File: src/rtl/guess_pkg.sv
// Shared types and constants for the guess-number game controller.
// Imported by the controller top and the A/B scorer.
package guess_pkg;

  typedef enum logic [1:0] {
    Q_ENTRY = 2'd0,
    A_ENTRY = 2'd1,
    EVAL    = 2'd2,
    RESULT  = 2'd3
  } fsm_t;

  localparam logic [1:0] ST_NONE = 2'd0;
  localparam logic [1:0] ST_GOOD = 2'd1;
  localparam logic [1:0] ST_BAD  = 2'd2;

  localparam logic [3:0] KEY_CLEAR = 4'hA;
  localparam logic [3:0] DIGIT_MAX = 4'd9;

  typedef logic [3:0][3:0] digits_t;

  // Only the first n slots of the current entry count as filled.
  function automatic logic is_dup(
    digits_t    v,
    logic [1:0] n,
    logic [3:0] d
  );
    logic r;
    r = 1'b0;
    for (int i = 0; i < 4; i++) begin
      if (i < int'(n) && v[i] == d) r = 1'b1;
    end
    return r;
  endfunction

endpackage

File: src/rtl/guess_controller_if.sv
// Keypad strobe bundle feeding the guess controller.
// The keypad side drives, the controller samples.
interface guess_controller_if;
  logic       key_valid;
  logic [3:0] key_code;

  modport master (
    output key_valid,
    output key_code
  );

  modport slave (
    input key_valid,
    input key_code
  );
endinterface

File: src/rtl/guess_controller_ab_scorer.sv
// Combinational A/B scorer for a 4-digit guess.
// A: same digit, same slot; B: same digit, other slot.
module ab_scorer
  import guess_pkg::*;
(
  input  digits_t    secret,
  input  digits_t    guess,
  output logic [2:0] a_count,
  output logic [2:0] b_count
);

  always_comb begin
    a_count = '0;
    b_count = '0;
    for (int i = 0; i < 4; i++) begin
      for (int j = 0; j < 4; j++) begin
        if (guess[i] == secret[j]) begin
          if (i == j) a_count = a_count + 3'd1;
          else        b_count = b_count + 3'd1;
        end
      end
    end
  end

endmodule

File: src/rtl/guess_controller.sv
// Guess-number game controller: secret/guess entry,
// scoring, and timed result display handshake.
module guess_controller
  import guess_pkg::*;
#(
  parameter int HOLD_CYCLES = 1024,
  parameter int HOLD_W      = 10
) (
  input  logic               clk_div,
  input  logic               reset,
  guess_controller_if.slave  key,
  output logic               match,
  output logic [1:0]         digit_state,
  output logic               qa_state,
  output logic [1:0]         state,
  output logic [2:0]         a_count,
  output logic [2:0]         b_count,
  output logic [3:0]         tries,
  output logic               reject
);

  fsm_t              fsm_q, fsm_d;
  digits_t           secret_q, secret_d;
  digits_t           guess_q, guess_d;
  logic [1:0]        dig_q, dig_d;
  logic [2:0]        a_q, a_d;
  logic [2:0]        b_q, b_d;
  logic [3:0]        tries_q, tries_d;
  logic [HOLD_W-1:0] hold_q, hold_d;
  logic [1:0]        st_q, st_d;
  logic              rej_q, rej_d;

  logic [2:0] sc_a, sc_b;
  logic       is_digit, is_clear, dup;
  digits_t    cur;

  ab_scorer u_scorer (
    .secret  (secret_q),
    .guess   (guess_q),
    .a_count (sc_a),
    .b_count (sc_b)
  );

  assign is_digit = key.key_valid &&
                    key.key_code <= DIGIT_MAX;
  assign is_clear = key.key_valid &&
                    key.key_code == KEY_CLEAR;
  assign cur = (fsm_q == Q_ENTRY) ? secret_q
                                  : guess_q;
  assign dup = is_dup(cur, dig_q, key.key_code);

  always_ff @(posedge clk_div) begin
    if (reset) begin
      fsm_q    <= Q_ENTRY;
      secret_q <= '0;
      guess_q  <= '0;
      dig_q    <= '0;
      a_q      <= '0;
      b_q      <= '0;
      tries_q  <= '0;
      hold_q   <= '0;
      st_q     <= ST_NONE;
      rej_q    <= 1'b0;
    end else begin
      fsm_q    <= fsm_d;
      secret_q <= secret_d;
      guess_q  <= guess_d;
      dig_q    <= dig_d;
      a_q      <= a_d;
      b_q      <= b_d;
      tries_q  <= tries_d;
      hold_q   <= hold_d;
      st_q     <= st_d;
      rej_q    <= rej_d;
    end
  end

  always_comb begin
    fsm_d    = fsm_q;
    secret_d = secret_q;
    guess_d  = guess_q;
    dig_d    = dig_q;
    a_d      = a_q;
    b_d      = b_q;
    tries_d  = tries_q;
    hold_d   = hold_q;
    st_d     = st_q;
    rej_d    = 1'b0;

    unique case (fsm_q)
      Q_ENTRY, A_ENTRY: begin
        unique case (1'b1)
          is_clear: dig_d = '0;
          is_digit && dup: rej_d = 1'b1;
          is_digit && !dup: begin
            if (fsm_q == Q_ENTRY)
              secret_d[dig_q] = key.key_code;
            else
              guess_d[dig_q] = key.key_code;
            if (dig_q == 2'd3) begin
              dig_d = '0;
              if (fsm_q == Q_ENTRY) begin
                fsm_d   = A_ENTRY;
                tries_d = '0;
              end else begin
                fsm_d = EVAL;
              end
            end else begin
              dig_d = dig_q + 2'd1;
            end
          end
          default: ;
        endcase
      end

      EVAL: begin
        a_d     = sc_a;
        b_d     = sc_b;
        tries_d = (tries_q == 4'd15) ? tries_q
                                     : tries_q + 4'd1;
        hold_d  = HOLD_W'(HOLD_CYCLES - 1);
        st_d    = (sc_a == 3'd4) ? ST_GOOD : ST_BAD;
        fsm_d   = RESULT;
      end

      RESULT: begin
        if (hold_q == '0) begin
          st_d  = ST_NONE;
          dig_d = '0;
          fsm_d = (st_q == ST_GOOD) ? Q_ENTRY
                                    : A_ENTRY;
        end else begin
          hold_d = hold_q - HOLD_W'(1);
        end
      end

      default: fsm_d = Q_ENTRY;
    endcase
  end

  assign match       = (fsm_q == RESULT);
  assign qa_state    = (fsm_q != Q_ENTRY);
  assign digit_state = dig_q;
  assign state       = st_q;
  assign a_count     = a_q;
  assign b_count     = b_q;
  assign tries       = tries_q;
  assign reject      = rej_q;

endmodule

File: src/flat_wrapper.sv
// flat-port wrapper written by rule: the top's interface ports become plain ports
module guess_controller_flat import guess_pkg::*;
#(
  parameter int HOLD_CYCLES = 1024,
  parameter int HOLD_W      = 10
)
  (clk_div, reset, match, digit_state, qa_state, state, a_count, b_count, tries, reject, key_key_valid, key_key_code);
  guess_controller_if key_i ();
  input  logic clk_div;
  input  logic reset;
  output logic match;
  output logic [1:0] digit_state;
  output logic qa_state;
  output logic [1:0] state;
  output logic [2:0] a_count;
  output logic [2:0] b_count;
  output logic [3:0] tries;
  output logic reject;
  input wire logic [$bits(key_i.key_valid)-1:0] key_key_valid;
  input wire logic [$bits(key_i.key_code)-1:0] key_key_code;
  assign key_i.key_valid = key_key_valid;
  assign key_i.key_code = key_key_code;
  guess_controller #(.HOLD_CYCLES(HOLD_CYCLES), .HOLD_W(HOLD_W)) u_core (.clk_div(clk_div), .reset(reset), .key(key_i), .match(match), .digit_state(digit_state), .qa_state(qa_state), .state(state), .a_count(a_count), .b_count(b_count), .tries(tries), .reject(reject));
endmodule
File: config.mk
export PLATFORM = ihp-sg13g2
export DESIGN_NAME = guess_controller_flat
export DESIGN_NICKNAME = d
export VERILOG_FILES = /design/src/rtl/guess_pkg.sv /design/src/rtl/guess_controller_if.sv /design/src/rtl/guess_controller_ab_scorer.sv /design/src/rtl/guess_controller.sv /design/src/flat_wrapper.sv
export SDC_FILE = /design/constraint.sdc
export NUM_CORES = 1
export LEC_CHECK = 0
export ABC_CLOCK_PERIOD_IN_PS = 2600
export BUFFER_PORTS_ARGS = -buffer_cell sg13g2_buf_2
export CAP_MARGIN = 10
export CORE_AREA = 24 24 155 158
export CTS_CLUSTER_SIZE = 5
export DETAILED_ROUTE_END_ITERATION = 6
export DIE_AREA = 0 0 179 182
export PLACE_DENSITY = 0.77
export SETUP_SLACK_MARGIN = 0.4
export SLEW_MARGIN = 10
export SYNTH_ARGS = -nofsm -noshare
export SYNTH_HDL_FRONTEND = slang
export SYNTH_SLANG_ARGS = --single-unit
File: constraint.sdc
create_clock -name clk_div -period 2.6 [get_ports clk_div]
set_input_delay 0.39 -clock clk_div [delete_from_list [all_inputs] [get_ports clk_div]]
set_output_delay 0.39 -clock clk_div [all_outputs]
set_load 0.005 [all_outputs]
==> flow_summary.ini, run 1 <==
[layout]
layout_common_cells = 60 x xor2_1, 59 x tiehi, 49 x nand2_1, 47 x a21oi_1, 47 x buf_1
drive_gt1_share_pct = 12.6
syn_to_final_growth_pct = 10.3
diodes = 0
nets = 661
fillers = 946
final_util_pct = 55.0
final_area_um2 = 9220
layout_commonest_cell = xor2_1

[critical_path]
required_ps = 2800
r2r_slack_ps = 490
slowest_delay_ps = 240
end_kind = flop
worstPathCellList = xor2_1 -> nor4_2 -> buf_2 -> xnor2_1 -> xnor2_1 -> xnor2_1 -> buf_2 -> buf_1 -> xnor2_1 -> a221oi_1 -> o21ai_1 -> nor3_1 -> or2_1 -> a22oi_1
arrival_ps = 2310
cp_max_fo = 6
cpMaxStageDelayCell = o21ai_1
crit_top_cell = xnor2_1
worstSetupPathType = flop to flop
cp-start-kind = flop

[run]
cap_violations = 0

[power]
power_density_nw_per_um2 = 255
vdd_ir_drop_max_mv = 3.23
power.leakage_nw = 519

[timing]
period_minus_slack_ps = 2110
clock_skew_ps = 6.56
max_freq_ghz = 0.474
hold_viol = 0
drv_fanout = 1
fin_crit_sh_pct = 81.1
finalMaxSlewViolations = 0
finalSetupViolations = 0
tightest_slew_ps = 456
grt_setup_unrepaired = yes
tns_ps = 0
slew_headroom_pct = 81.8

[placement]
gp_congestion = 0.481
io_buffers = 23
place_area_um2 = 8530
place_hpwl_um = 12300

[drt]
via_per_inst = 6.16
drc = 0
drt_iter0_markers = 269
wire_per_inst_um = 25.2
wl_metal2_um = 9100
dr_wl_metal4_um = 946
detail-route-antenna-nets = 0
wl_metal3_um = 6510
first_pass_iters = 4
routed_wirelength_um = 16600
vias = 4047

[logic_synthesis]
synth.distinct_cells = 35
syn_avg_cell_area_um2 = 15.0
ys_warn_count = 1
syn_area_um2 = 8360
netlist_instances = 557
synth_seq_cells = 59
yosysSeqAreaShare_pct = 34.6

[grt]
antenna_found_initial = 0
grt_pass1_vias = 3842
grt-ovfl-total = 0
grt_usage_pct = 6.84
grt_use_metal3_pct = 9.72
busiest_layer = Metal2
grt_max_degree = 17
grt_pass1_wl_um = 25700
metal4_usage_pct = 0
use_metal2_pct = 18.5

[clocking]
clk_pin_slew_ps = 30
cts_tree = done
clkLatencyLatePin_ps = 330
clockBufferDepth = 2
clock_sinks = 59
root_buffer = buf_4
h-tree-depth = 4
cts_buffers = 17

[floorplan]
core_um2 = 16800
rows = 34
die_area_um2 = 32600
start_util_pct = 49.8
die_y_um = 182
ios = 24
die_x_um = 179
tapCellCount = 0

[worst_hold_path]
hp-class = input port to flop

[run_status]
violations = max-fanout violations
outcome = finished with violations
[critical path, delay by kind of cell (launching register included)]
| family | cells | cell delay [ps] |
|---|---|---|
| AOI/OAI and AO/OA | 3 | 420 |
| xor gates and xnor gates | 5 | 620 |
| buffers and inverters | 3 | 360 |
| DFF | 1 | 220 |
| and+or+nand+nor | 3 | 360 |
[per-stage QoR]
step | power (mW) | hold WS, ps | std cells | worst slack [ps]
global placement | 1.56 | 292 | 608 | 265
global route | 2.44 | 218 | 657 | 316
finish | 2.36 | 239 | 657 | 492
CTS | 2.33 | 231 | 638 | 362
floorplan | 1.52 | 277 | 615 | 401
detailed placement | 1.57 | 296 | 608 | 165
[cells in the mapped netlist]
| cell type | instances | area (µm²) |
|---|---|---|
| buf_4 | 6 | 87.1 |
| inv_2 | 1 | 7.26 |
| nor4_2 | 8 | 174 |
| nand3_1 | 9 | 81.6 |
| or4_1 | 3 | 43.5 |
| a21o_1 | 4 | 50.8 |
| buf_2 | 2 | 18.1 |
| inv_1 | 14 | 76.2 |
| buf_8 | 8 | 189 |
| mux2_1 | 21 | 381 |
| buf_1 | 43 | 312 |
| or2_1 | 7 | 63.5 |
| nor3_1 | 13 | 118 |
| mux2_2 | 3 | 59.9 |
| tiehi | 1 | 7.26 |
| or2_2 | 1 | 10.9 |
| nand2_1 | 49 | 356 |
| xor2_1 | 60 | 871 |
| or3_1 | 1 | 12.7 |
| nand4_1 | 11 | 120 |
| and4_1 | 1 | 14.5 |
| and2_1 | 22 | 200 |
| a21oi_1 | 48 | 435 |
| a22oi_1 | 7 | 75.9 |
| a221oi_1 | 6 | 87.1 |
| nand3b_1 | 2 | 25.4 |
| buf_16 | 2 | 90.7 |
| o21ai_1 | 33 | 299 |
| xnor2_1 | 43 | 624 |
| and3_1 | 2 | 25.4 |
| nor4_1 | 7 | 76.2 |
| dfrbpq_1 | 59 | 2890 |
| nor2_1 | 36 | 261 |
| nand2b_1 | 17 | 154 |
| nor2b_1 | 7 | 63.5 |
[registers in the layout, summed over array words and instances, names as in the netlist]
name	cells
u_core.guess_q	16
u_core.secret_q	16
u_core.hold_q	10
u_core.tries	4
u_core.a_count	3
u_core.b_count	3
u_core.digit_state	2
u_core.fsm_q	2
u_core.state	2
u_core.reject	1
[where the power goes]
group	internal, mW	total (mW)	switching [mW]
logic	0.156	0.360	0.204
clock network	0.468	0.748	0.279
registers	1.24	1.25	0.00984
[routing by layer]
layer,up-vias,part of all wire (%)
Metal1,2032,-
Metal2,1848,55
Metal3,167,39
Metal4,0,5.7
Metal5,-,0
[logic make-up (layout without fill, tap and decap cells)]
family	after synthesis	count (layout)	synth area share, %
xor gates and xnor gates	103	103	17.9
buffers and inverters	76	118	9.33
and+or+nand+nor	196	196	21.5
DFF	59	59	34.6
muxes	24	24	5.27
other	1	59	0.0868
AOI/OAI and AO/OA	98	98	11.3
[final timing paths]
| path | start | endpoint | cells after the start |
|---|---|---|---|
| hold reg to reg | u_core.hold_q[4] | u_core.hold_q[4] | 2 |
| hold / removal | key_key_valid | u_core.reject | 3 |
| setup reg to reg | u_core.secret_q[8] | u_core.b_count[2] | 14 |
| setup / recovery | u_core.secret_q[8] | u_core.b_count[2] | 14 |
[layout make-up]
cell class / count / area [µm²] / area share (%)
multi-input cells: 421 / 4700 / 51.0
flip-flops and latches: 59 / 2920 / 31.6
repair buffers: 81 / 675 / 7.32
tie cells: 59 / 428 / 4.64
clock buffers: 17 / 392 / 4.25
inverters: 15 / 83.5 / 0.905
clock inverters: 5 / 27.2 / 0.295
[repair_timing]
item                       CTS  global route
gates resized for setup      1            18
pin swaps                    4            14
hold endpoints to repair     0             0
hold buffers                 0             0
setup endpoints to repair   10            30
setup buffers                8            19
No activity file was read; power rests on OpenSTA's default activity.
==> inputs of run 2 (changes only) <==
--- a/config.mk
+++ b/config.mk
@@ -5,7 +5,7 @@
 export SDC_FILE = /design/constraint.sdc
 export NUM_CORES = 1
 export LEC_CHECK = 0
-export ABC_CLOCK_PERIOD_IN_PS = 2600
+export ABC_CLOCK_PERIOD_IN_PS = 2000
 export BUFFER_PORTS_ARGS = -buffer_cell sg13g2_buf_2
 export CAP_MARGIN = 10
 export CORE_AREA = 24 24 155 158
==> constraint.sdc (replaced) <==
create_clock -name clk_div -period 2 [get_ports clk_div]
set_input_delay 0.3 -clock clk_div [delete_from_list [all_inputs] [get_ports clk_div]]
set_output_delay 0.3 -clock clk_div [all_outputs]
set_load 0.005 [all_outputs]
==> run 2 against run 1 <==
Against the previous run:
- the run still ends with max-fanout violations unresolved
- fmax is 5.9% higher
- total power is 33% higher
- core utilization is 5.4 points higher
- count of clock-buffer cells in the layout stayed put
- cell area is 9.8% higher
- register-to-register slack worse by 480 ps
- first-iteration DRC count is 22% higher
- die area stayed put
- routed wire length is 5.5% higher
- non-clock buffer count is 70 higher
- sequential share of layout area is 2.8 points lower
- worst setup slack worse by 480 ps
- critical path type unchanged
- largest cell class unchanged
==> flow_summary.ini, run 2 (synthesis results as in run 1) <==
[layout]
syn_to_final_growth_pct = 21.1
seqCellArea_um2 = 2920
multi_input_area_um2 = 4960
layout_commonest_cell = buf_1
drive_gt1_share_pct = 21.3
layout_common_cells = 100 x buf_1, 60 x xor2_1, 59 x tiehi, 45 x dfrbpq_1, 43 x xnor2_1
stdcell_count = 727
final_area_um2 = 10100
fillers = 876
nets = 731
reg_top3 = u_core.guess_q: 16 flops, u_core.secret_q: 16 flops, u_core.hold_q: 10 flops
diodes = 0
final_util_pct = 60.4

[run_status]
violations = max-fanout violations
outcome = finished with violations

[critical_path]
slowest_delay_ps = 190
crit_buf_inv = 3
cpMaxStageDelayCell = dfrbpq_1
required_ps = 2200
arrival_ps = 2200
worstSetupPathType = flop to flop
end_kind = flop
worstPathCellList = buf_2 -> xor2_1 -> nor4_2 -> xnor2_1 -> xnor2_1 -> buf_8 -> xor2_1 -> a221oi_1 -> buf_1 -> nor4_2 -> a221oi_1 -> or2_1 -> a22oi_1
cp_top_family = XOR/XNOR gates
cp-start-kind = flop
cp_max_fo = 7

[timing]
hold_viol = 0
clock_skew_ps = 5.68
holdWs_ps = 177
drv_fanout = 1
finalMaxSlewViolations = 0
grt_setup_unrepaired = yes
max_freq_ghz = 0.502
finalSetupViolations = 0
tightest_slew_ps = 266
period_minus_slack_ps = 1990
fin_crit_sh_pct = 99.6
slew_headroom_pct = 89.4

[placement]
io_buffers = 23
dp_cells = 652
gp_congestion = 0.473
place_area_um2 = 8940
place_hpwl_um = 12900

[floorplan]
die_x_um = 179
tapCellCount = 0
ios = 24
core_um2 = 16800
rows = 34
start_util_pct = 49.8
die_y_um = 182
die_area_um2 = 32600

[grt]
grt_max_degree = 17
grt_pass1_wl_um = 27100
antenna_found_initial = 0
grt_pass1_vias = 4131
grt_usage_pct = 7.26
grt-ovfl-total = 0

[clocking]
clock_sinks = 59
clockBufferDepth = 2
cts_buffers = 17
clkLatencyLatePin_ps = 340
h-tree-depth = 4
root_buffer = buf_4
hold_buffers = 0
cts_tree = done
clk_pin_slew_ps = 30

[drt]
drc = 0
wire_per_inst_um = 24.0
drt_iter0_markers = 328
via_per_inst = 5.90
routed_wirelength_um = 17500
detail-route-antenna-nets = 0
vias = 4288
first_pass_iters = 4

[power]
power.leakage_nw = 479
vdd_ir_drop_max_mv = 6.38
power_density_nw_per_um2 = 309

[run]
cap_violations = 0

[worst_hold_path]
hp-class = input port to flop
==> run 2: changes by cell type in the layout (fill, tap and decap cells not counted), moves of 3 or more <==
cell     change
buf_1       +53
nand2_1     -23
buf_8        +8
and2_2       +3
nor2_2       +5
nand2_2     +23
and2_1       -3
buf_2       +11
nor4_2       +4
a21oi_1     -18
nor4_1       -4
nor2_1       -5
a21oi_2     +18
==> run 2: timing repair <==
| action | CTS | global route |
|---|---|---|
| setup buffers | 28 | 25 |
| pin swaps | 38 | 33 |
| resized for setup | 41 | 41 |
| gates cloned | 0 | 0 |
| endpoints found under the setup margin | 43 | 53 |
==> run 2: final timing paths <==
check | start | to | slack, ps | cells after the start
worst max register to register | u_core.secret_q[13] | u_core.b_count[2] | 9 | 13
worst min register to register | u_core.hold_q[4] | u_core.hold_q[4] | 310 | 2
worst max-delay path | u_core.secret_q[13] | u_core.b_count[2] | 9 | 13
worst min-delay path | key_key_valid | u_core.reject | 180 | 3
==> run 2: metrics by stage <==
stage | TNS (ps) | setup WS (ps) | total power [mW]
final | 0 | 8.93 | 3.13
after global routing | -232 | -132 | 3.25
after CTS | 0 | 94.8 | 3.08
after detailed placement | -70.8 | -45.4 | 2.06
after global placement | 0 | 5.51 | 2.05
after floorplan | -259 | -190 | 1.99
==> run 2: layout make-up <==
cell class,count,share of cell area (%)
Clock buffer,17,3.87
Clock inverter,5,0.269
Inverter,15,0.824
Multi-Input combinational cell,421,49.0
Sequential cell,59,28.8
Tie cell,59,4.23
Timing Repair Buffer,151,13.0
==> run 2: worst reg2reg max path, stage delays in order, from the launching register on <==
cell and delay, ps:
dfrbpq_1 190, buf_2 110, xor2_1 120, nor4_2 160, xnor2_1 160, xnor2_1 170, buf_8 120, xor2_1 170
a221oi_1 130, buf_1 100, nor4_2 110, a221oi_1 90, or2_1 130, a22oi_1 80
==> run 2: power by group <==
group	switching [mW]	total [mW]	internal, mW
logic	0.290	0.527	0.237
registers	0.0107	1.62	1.61
clock network	0.371	0.981	0.610
==> run 2: layer usage <==
| metal | vias up | wire length [µm] | GRT usage, % |
|---|---|---|---|
| Metal5 | - | 0 | 0 |
| Metal4 | 0 | 1330 | 0.218 |
| Metal3 | 169 | 6760 | 10.2 |
| Metal2 | 1935 | 9370 | 19.6 |
| Metal1 | 2184 | - | - |
==> inputs of run 3 (changes only) <==
--- a/config.mk
+++ b/config.mk
@@ -5,13 +5,14 @@
 export SDC_FILE = /design/constraint.sdc
 export NUM_CORES = 1
 export LEC_CHECK = 0
+export ABC_AREA = 1
 export ABC_CLOCK_PERIOD_IN_PS = 2000
 export BUFFER_PORTS_ARGS = -buffer_cell sg13g2_buf_2
 export CAP_MARGIN = 10
-export CORE_AREA = 24 24 155 158
+export CORE_AREA = 24 24 152 155
 export CTS_CLUSTER_SIZE = 5
 export DETAILED_ROUTE_END_ITERATION = 6
-export DIE_AREA = 0 0 179 182
+export DIE_AREA = 0 0 176 179
 export PLACE_DENSITY = 0.77
 export SETUP_SLACK_MARGIN = 0.4
 export SLEW_MARGIN = 10
==> run 3 against run 2 <==
Against the previous run:
- the flow finishes with violations (max-fanout violations, negative setup slack)
- synthesized cell count is 5.6% higher
- cell area shrank 3.2%
- combinational power up 63%
- routed wire length is 3.6% lower
- worst setup slack got worse by 270 ps
- largest power group unchanged
==> flow_summary.ini, run 3 <==
[placement]
place_area_um2 = 8390
io_buffers = 23
place_hpwl_um = 12000
gp_congestion = 0.480

[clocking]
clock_sinks = 59
cts_tree = done
clk_pin_slew_ps = 30
clkLatencyLatePin_ps = 330
root_buffer = buf_4
clockBufferDepth = 2
cts_buffers = 17
h-tree-depth = 4

[logic_synthesis]
synth.most_common_cell = inv_1
ys_warn_count = 1
syn_area_um2 = 8010
yosys.area.top_type = dfrbpq_1
synth_seq_cells = 59
syn_avg_cell_area_um2 = 13.6
synth_top_area_share_pct = 36.1
synth.distinct_cells = 29
netlist_instances = 588
netlist_top_cells_area = dfrbpq_1 36%, xnor2_1 11%, a21oi_1 7.8%, o21ai_1 7.7%, nand2_1 5.4%
synthTopCellsByCount = 75 x inv_1, 69 x a21oi_1, 68 x o21ai_1, 63 x xnor2_1, 60 x nand2_1
yosysSeqAreaShare_pct = 36.1
ys.flop_type = dfrbpq_1

[timing]
tightest_slew_ps = 301
grt_setup_unrepaired = yes
holdWs_ps = 113
fin_crit_sh_pct = 113
timing.final.ws_setup_ps = -257
clock_skew_ps = 5.50
period_minus_slack_ps = 2260
finalMaxSlewViolations = 0
slew_headroom_pct = 88.0
max_freq_ghz = 0.443
hold_viol = 0
finalSetupViolations = 3
drv_fanout = 1

[critical_path]
cp_top_family = simple AND/OR/NAND/NOR gates
cpMaxStageDelayCell = dfrbpq_2
r2r_end = u_core.b_count[2]
r2r-start = u_core.guess_q[2]
rr_worst_depth = 21
critPathLaunch = u_core.guess_q[2]
slowest_delay_ps = 230
arrival_ps = 2460
required_ps = 2200
cp-start-kind = flop
cp_max_fo = 4
end_kind = flop
r2r_slack_ps = -260
worstPathCellList = xnor2_1 -> nand2_1 -> nor2_2 -> nand3_1 -> nand3_1 -> buf_1 -> nand3_1 -> nand3_1 -> buf_1 -> nand3_1 -> a21oi_2 -> xnor2_1 -> or2_1 -> nand2_2 -> inv_1 -> nand2_2 -> nand2_1 -> nand2_2 -> nor3_2 -> nor2b_2 -> a21oi_2
crit_buf_inv = 3
worstSetupPathType = flop to flop
crit_top_cell = nand3_1

[drt]
via_per_inst = 5.71
detail-route-antenna-nets = 0
vias = 4343
routed_wirelength_um = 16800
drt_iter0_markers = 359
first_pass_iters = 5
dr_wl_metal4_um = 1450
wl_metal2_um = 9190
drc = 0
wire_per_inst_um = 22.1
wl_metal3_um = 6150

[power]
power.leakage_nw = 478
power_density_nw_per_um2 = 359
vdd_ir_drop_max_mv = 4.50

[grt]
grt_pass1_wl_um = 25100
grt_max_degree = 17
antenna_found_initial = 0
grt_usage_pct = 6.93
grt-ovfl-total = 0
grt_pass1_vias = 3925

[layout]
layout_common_cells = 90 x buf_1, 68 x inv_1, 68 x o21ai_1, 63 x xnor2_1, 59 x tiehi
nets = 755
layout_commonest_cell = buf_1
drive_gt1_share_pct = 24.3
fillers = 852
final_area_um2 = 9810
syn_to_final_growth_pct = 22.5
reg_top3 = u_core.guess_q: 16 flops, u_core.secret_q: 16 flops, u_core.hold_q: 10 flops
diodes = 0

[worst_hold_path]
hp-class = input port to flop
hold_depth = 2
holdPathEnd = u_core.hold_q[7]
min-delay-start = reset

[run_status]
outcome = finished with violations
violations = max-fanout violations, negative setup slack

[floorplan]
die_area_um2 = 31500
tapCellCount = 0
core_um2 = 16400
start_util_pct = 48.8
die_y_um = 179
ios = 24
rows = 34
die_x_um = 176

[run]
cap_violations = 0
## run 3: cell types whose count changed after synthesis, moves of 7 or more
cell and change:
nand2_1 +11, nor2_2 +7, xnor2_1 +20, nand2_2 +16, a21oi_1 +21, and2_1 -16
inv_1 +61, buf_1 -15, mux2_1 -21, nor4_2 -8, nand3_1 +12, xor2_1 -44
o21ai_1 +35, nand2b_1 -12
## run 3: per-layer routing
metal   track usage (%)  up-vias  share of wire (%)
Metal1                -     2199                  -
Metal2             19.8     1909                 55
Metal3             9.10      232                 37
Metal4            0.190        3                8.6
Metal5                0        -               0.23
## run 3: repair_timing
action / CTS / global route
endpoints found under the hold margin: 0 / 0
hold buffers: 0 / 0
resized for setup: 51 / 51
setup buffers: 42 / 21
pin swaps: 35 / 48
endpoints found under the setup margin: 52 / 53
## run 3: logic make-up after synthesis
kind of cell / count (synthesis) / synth area share, %
other: 1 / 0.0906
and+or+nand+nor: 180 / 19.2
xor gates and xnor gates: 79 / 14.3
DFF: 59 / 36.1
AOI/OAI and AO/OA: 146 / 16.9
buffers and inverters: 123 / 13.3
## run 3: worst max-delay path by stage
stage                              to  slack, ps  depth (start not counted)
floorplan           u_core.b_count[1]        130                         20
finish              u_core.b_count[2]       -260                         21
CTS                 u_core.b_count[2]        -80                         19
global placement    u_core.b_count[1]         10                         17
global route        u_core.b_count[2]       -420                         20
detailed placement  u_core.b_count[2]       -210                         18
## run 3: worst register-to-register path, delay by kind of cell (launching register included)
kind,cells,stage delay [ps]
buf+inv,3,230
simple gates,14,1260
xor+xnor,2,260
compound gates,2,160
flops,1,230
## run 3: metrics by stage
stage | utilization (%) | instances | setup slack [ps] | power [mW] | TNS (ps)
after floorplan | - | 646 | 132 | 2.27 | 0
after global placement | 51.1 | 666 | 13.6 | 2.34 | 0
after detailed placement | 51.1 | 666 | -208 | 2.38 | -562
after CTS | 57.6 | 739 | -76.3 | 3.46 | -160
after global routing | 59.8 | 760 | -415 | 3.67 | -1120
final | 59.8 | 760 | -257 | 3.52 | -602
## run 3: area by class of cell
cell class | count | area [µm²] | area share, %
multi-input combinational | 405 | 4360 | 44.4
sequential | 59 | 2910 | 29.6
timing repair buffer | 131 | 1200 | 12.2
clock buffer | 26 | 457 | 4.66
inverter | 75 | 434 | 4.42
tie | 59 | 428 | 4.37
clock inverter | 5 | 27.2 | 0.278
## run 3: report_power, final
part	switching (mW)	internal [mW]
registers	0.00961	1.62
logic	0.523	0.335
clock network	0.371	0.659
total	0.903	2.62
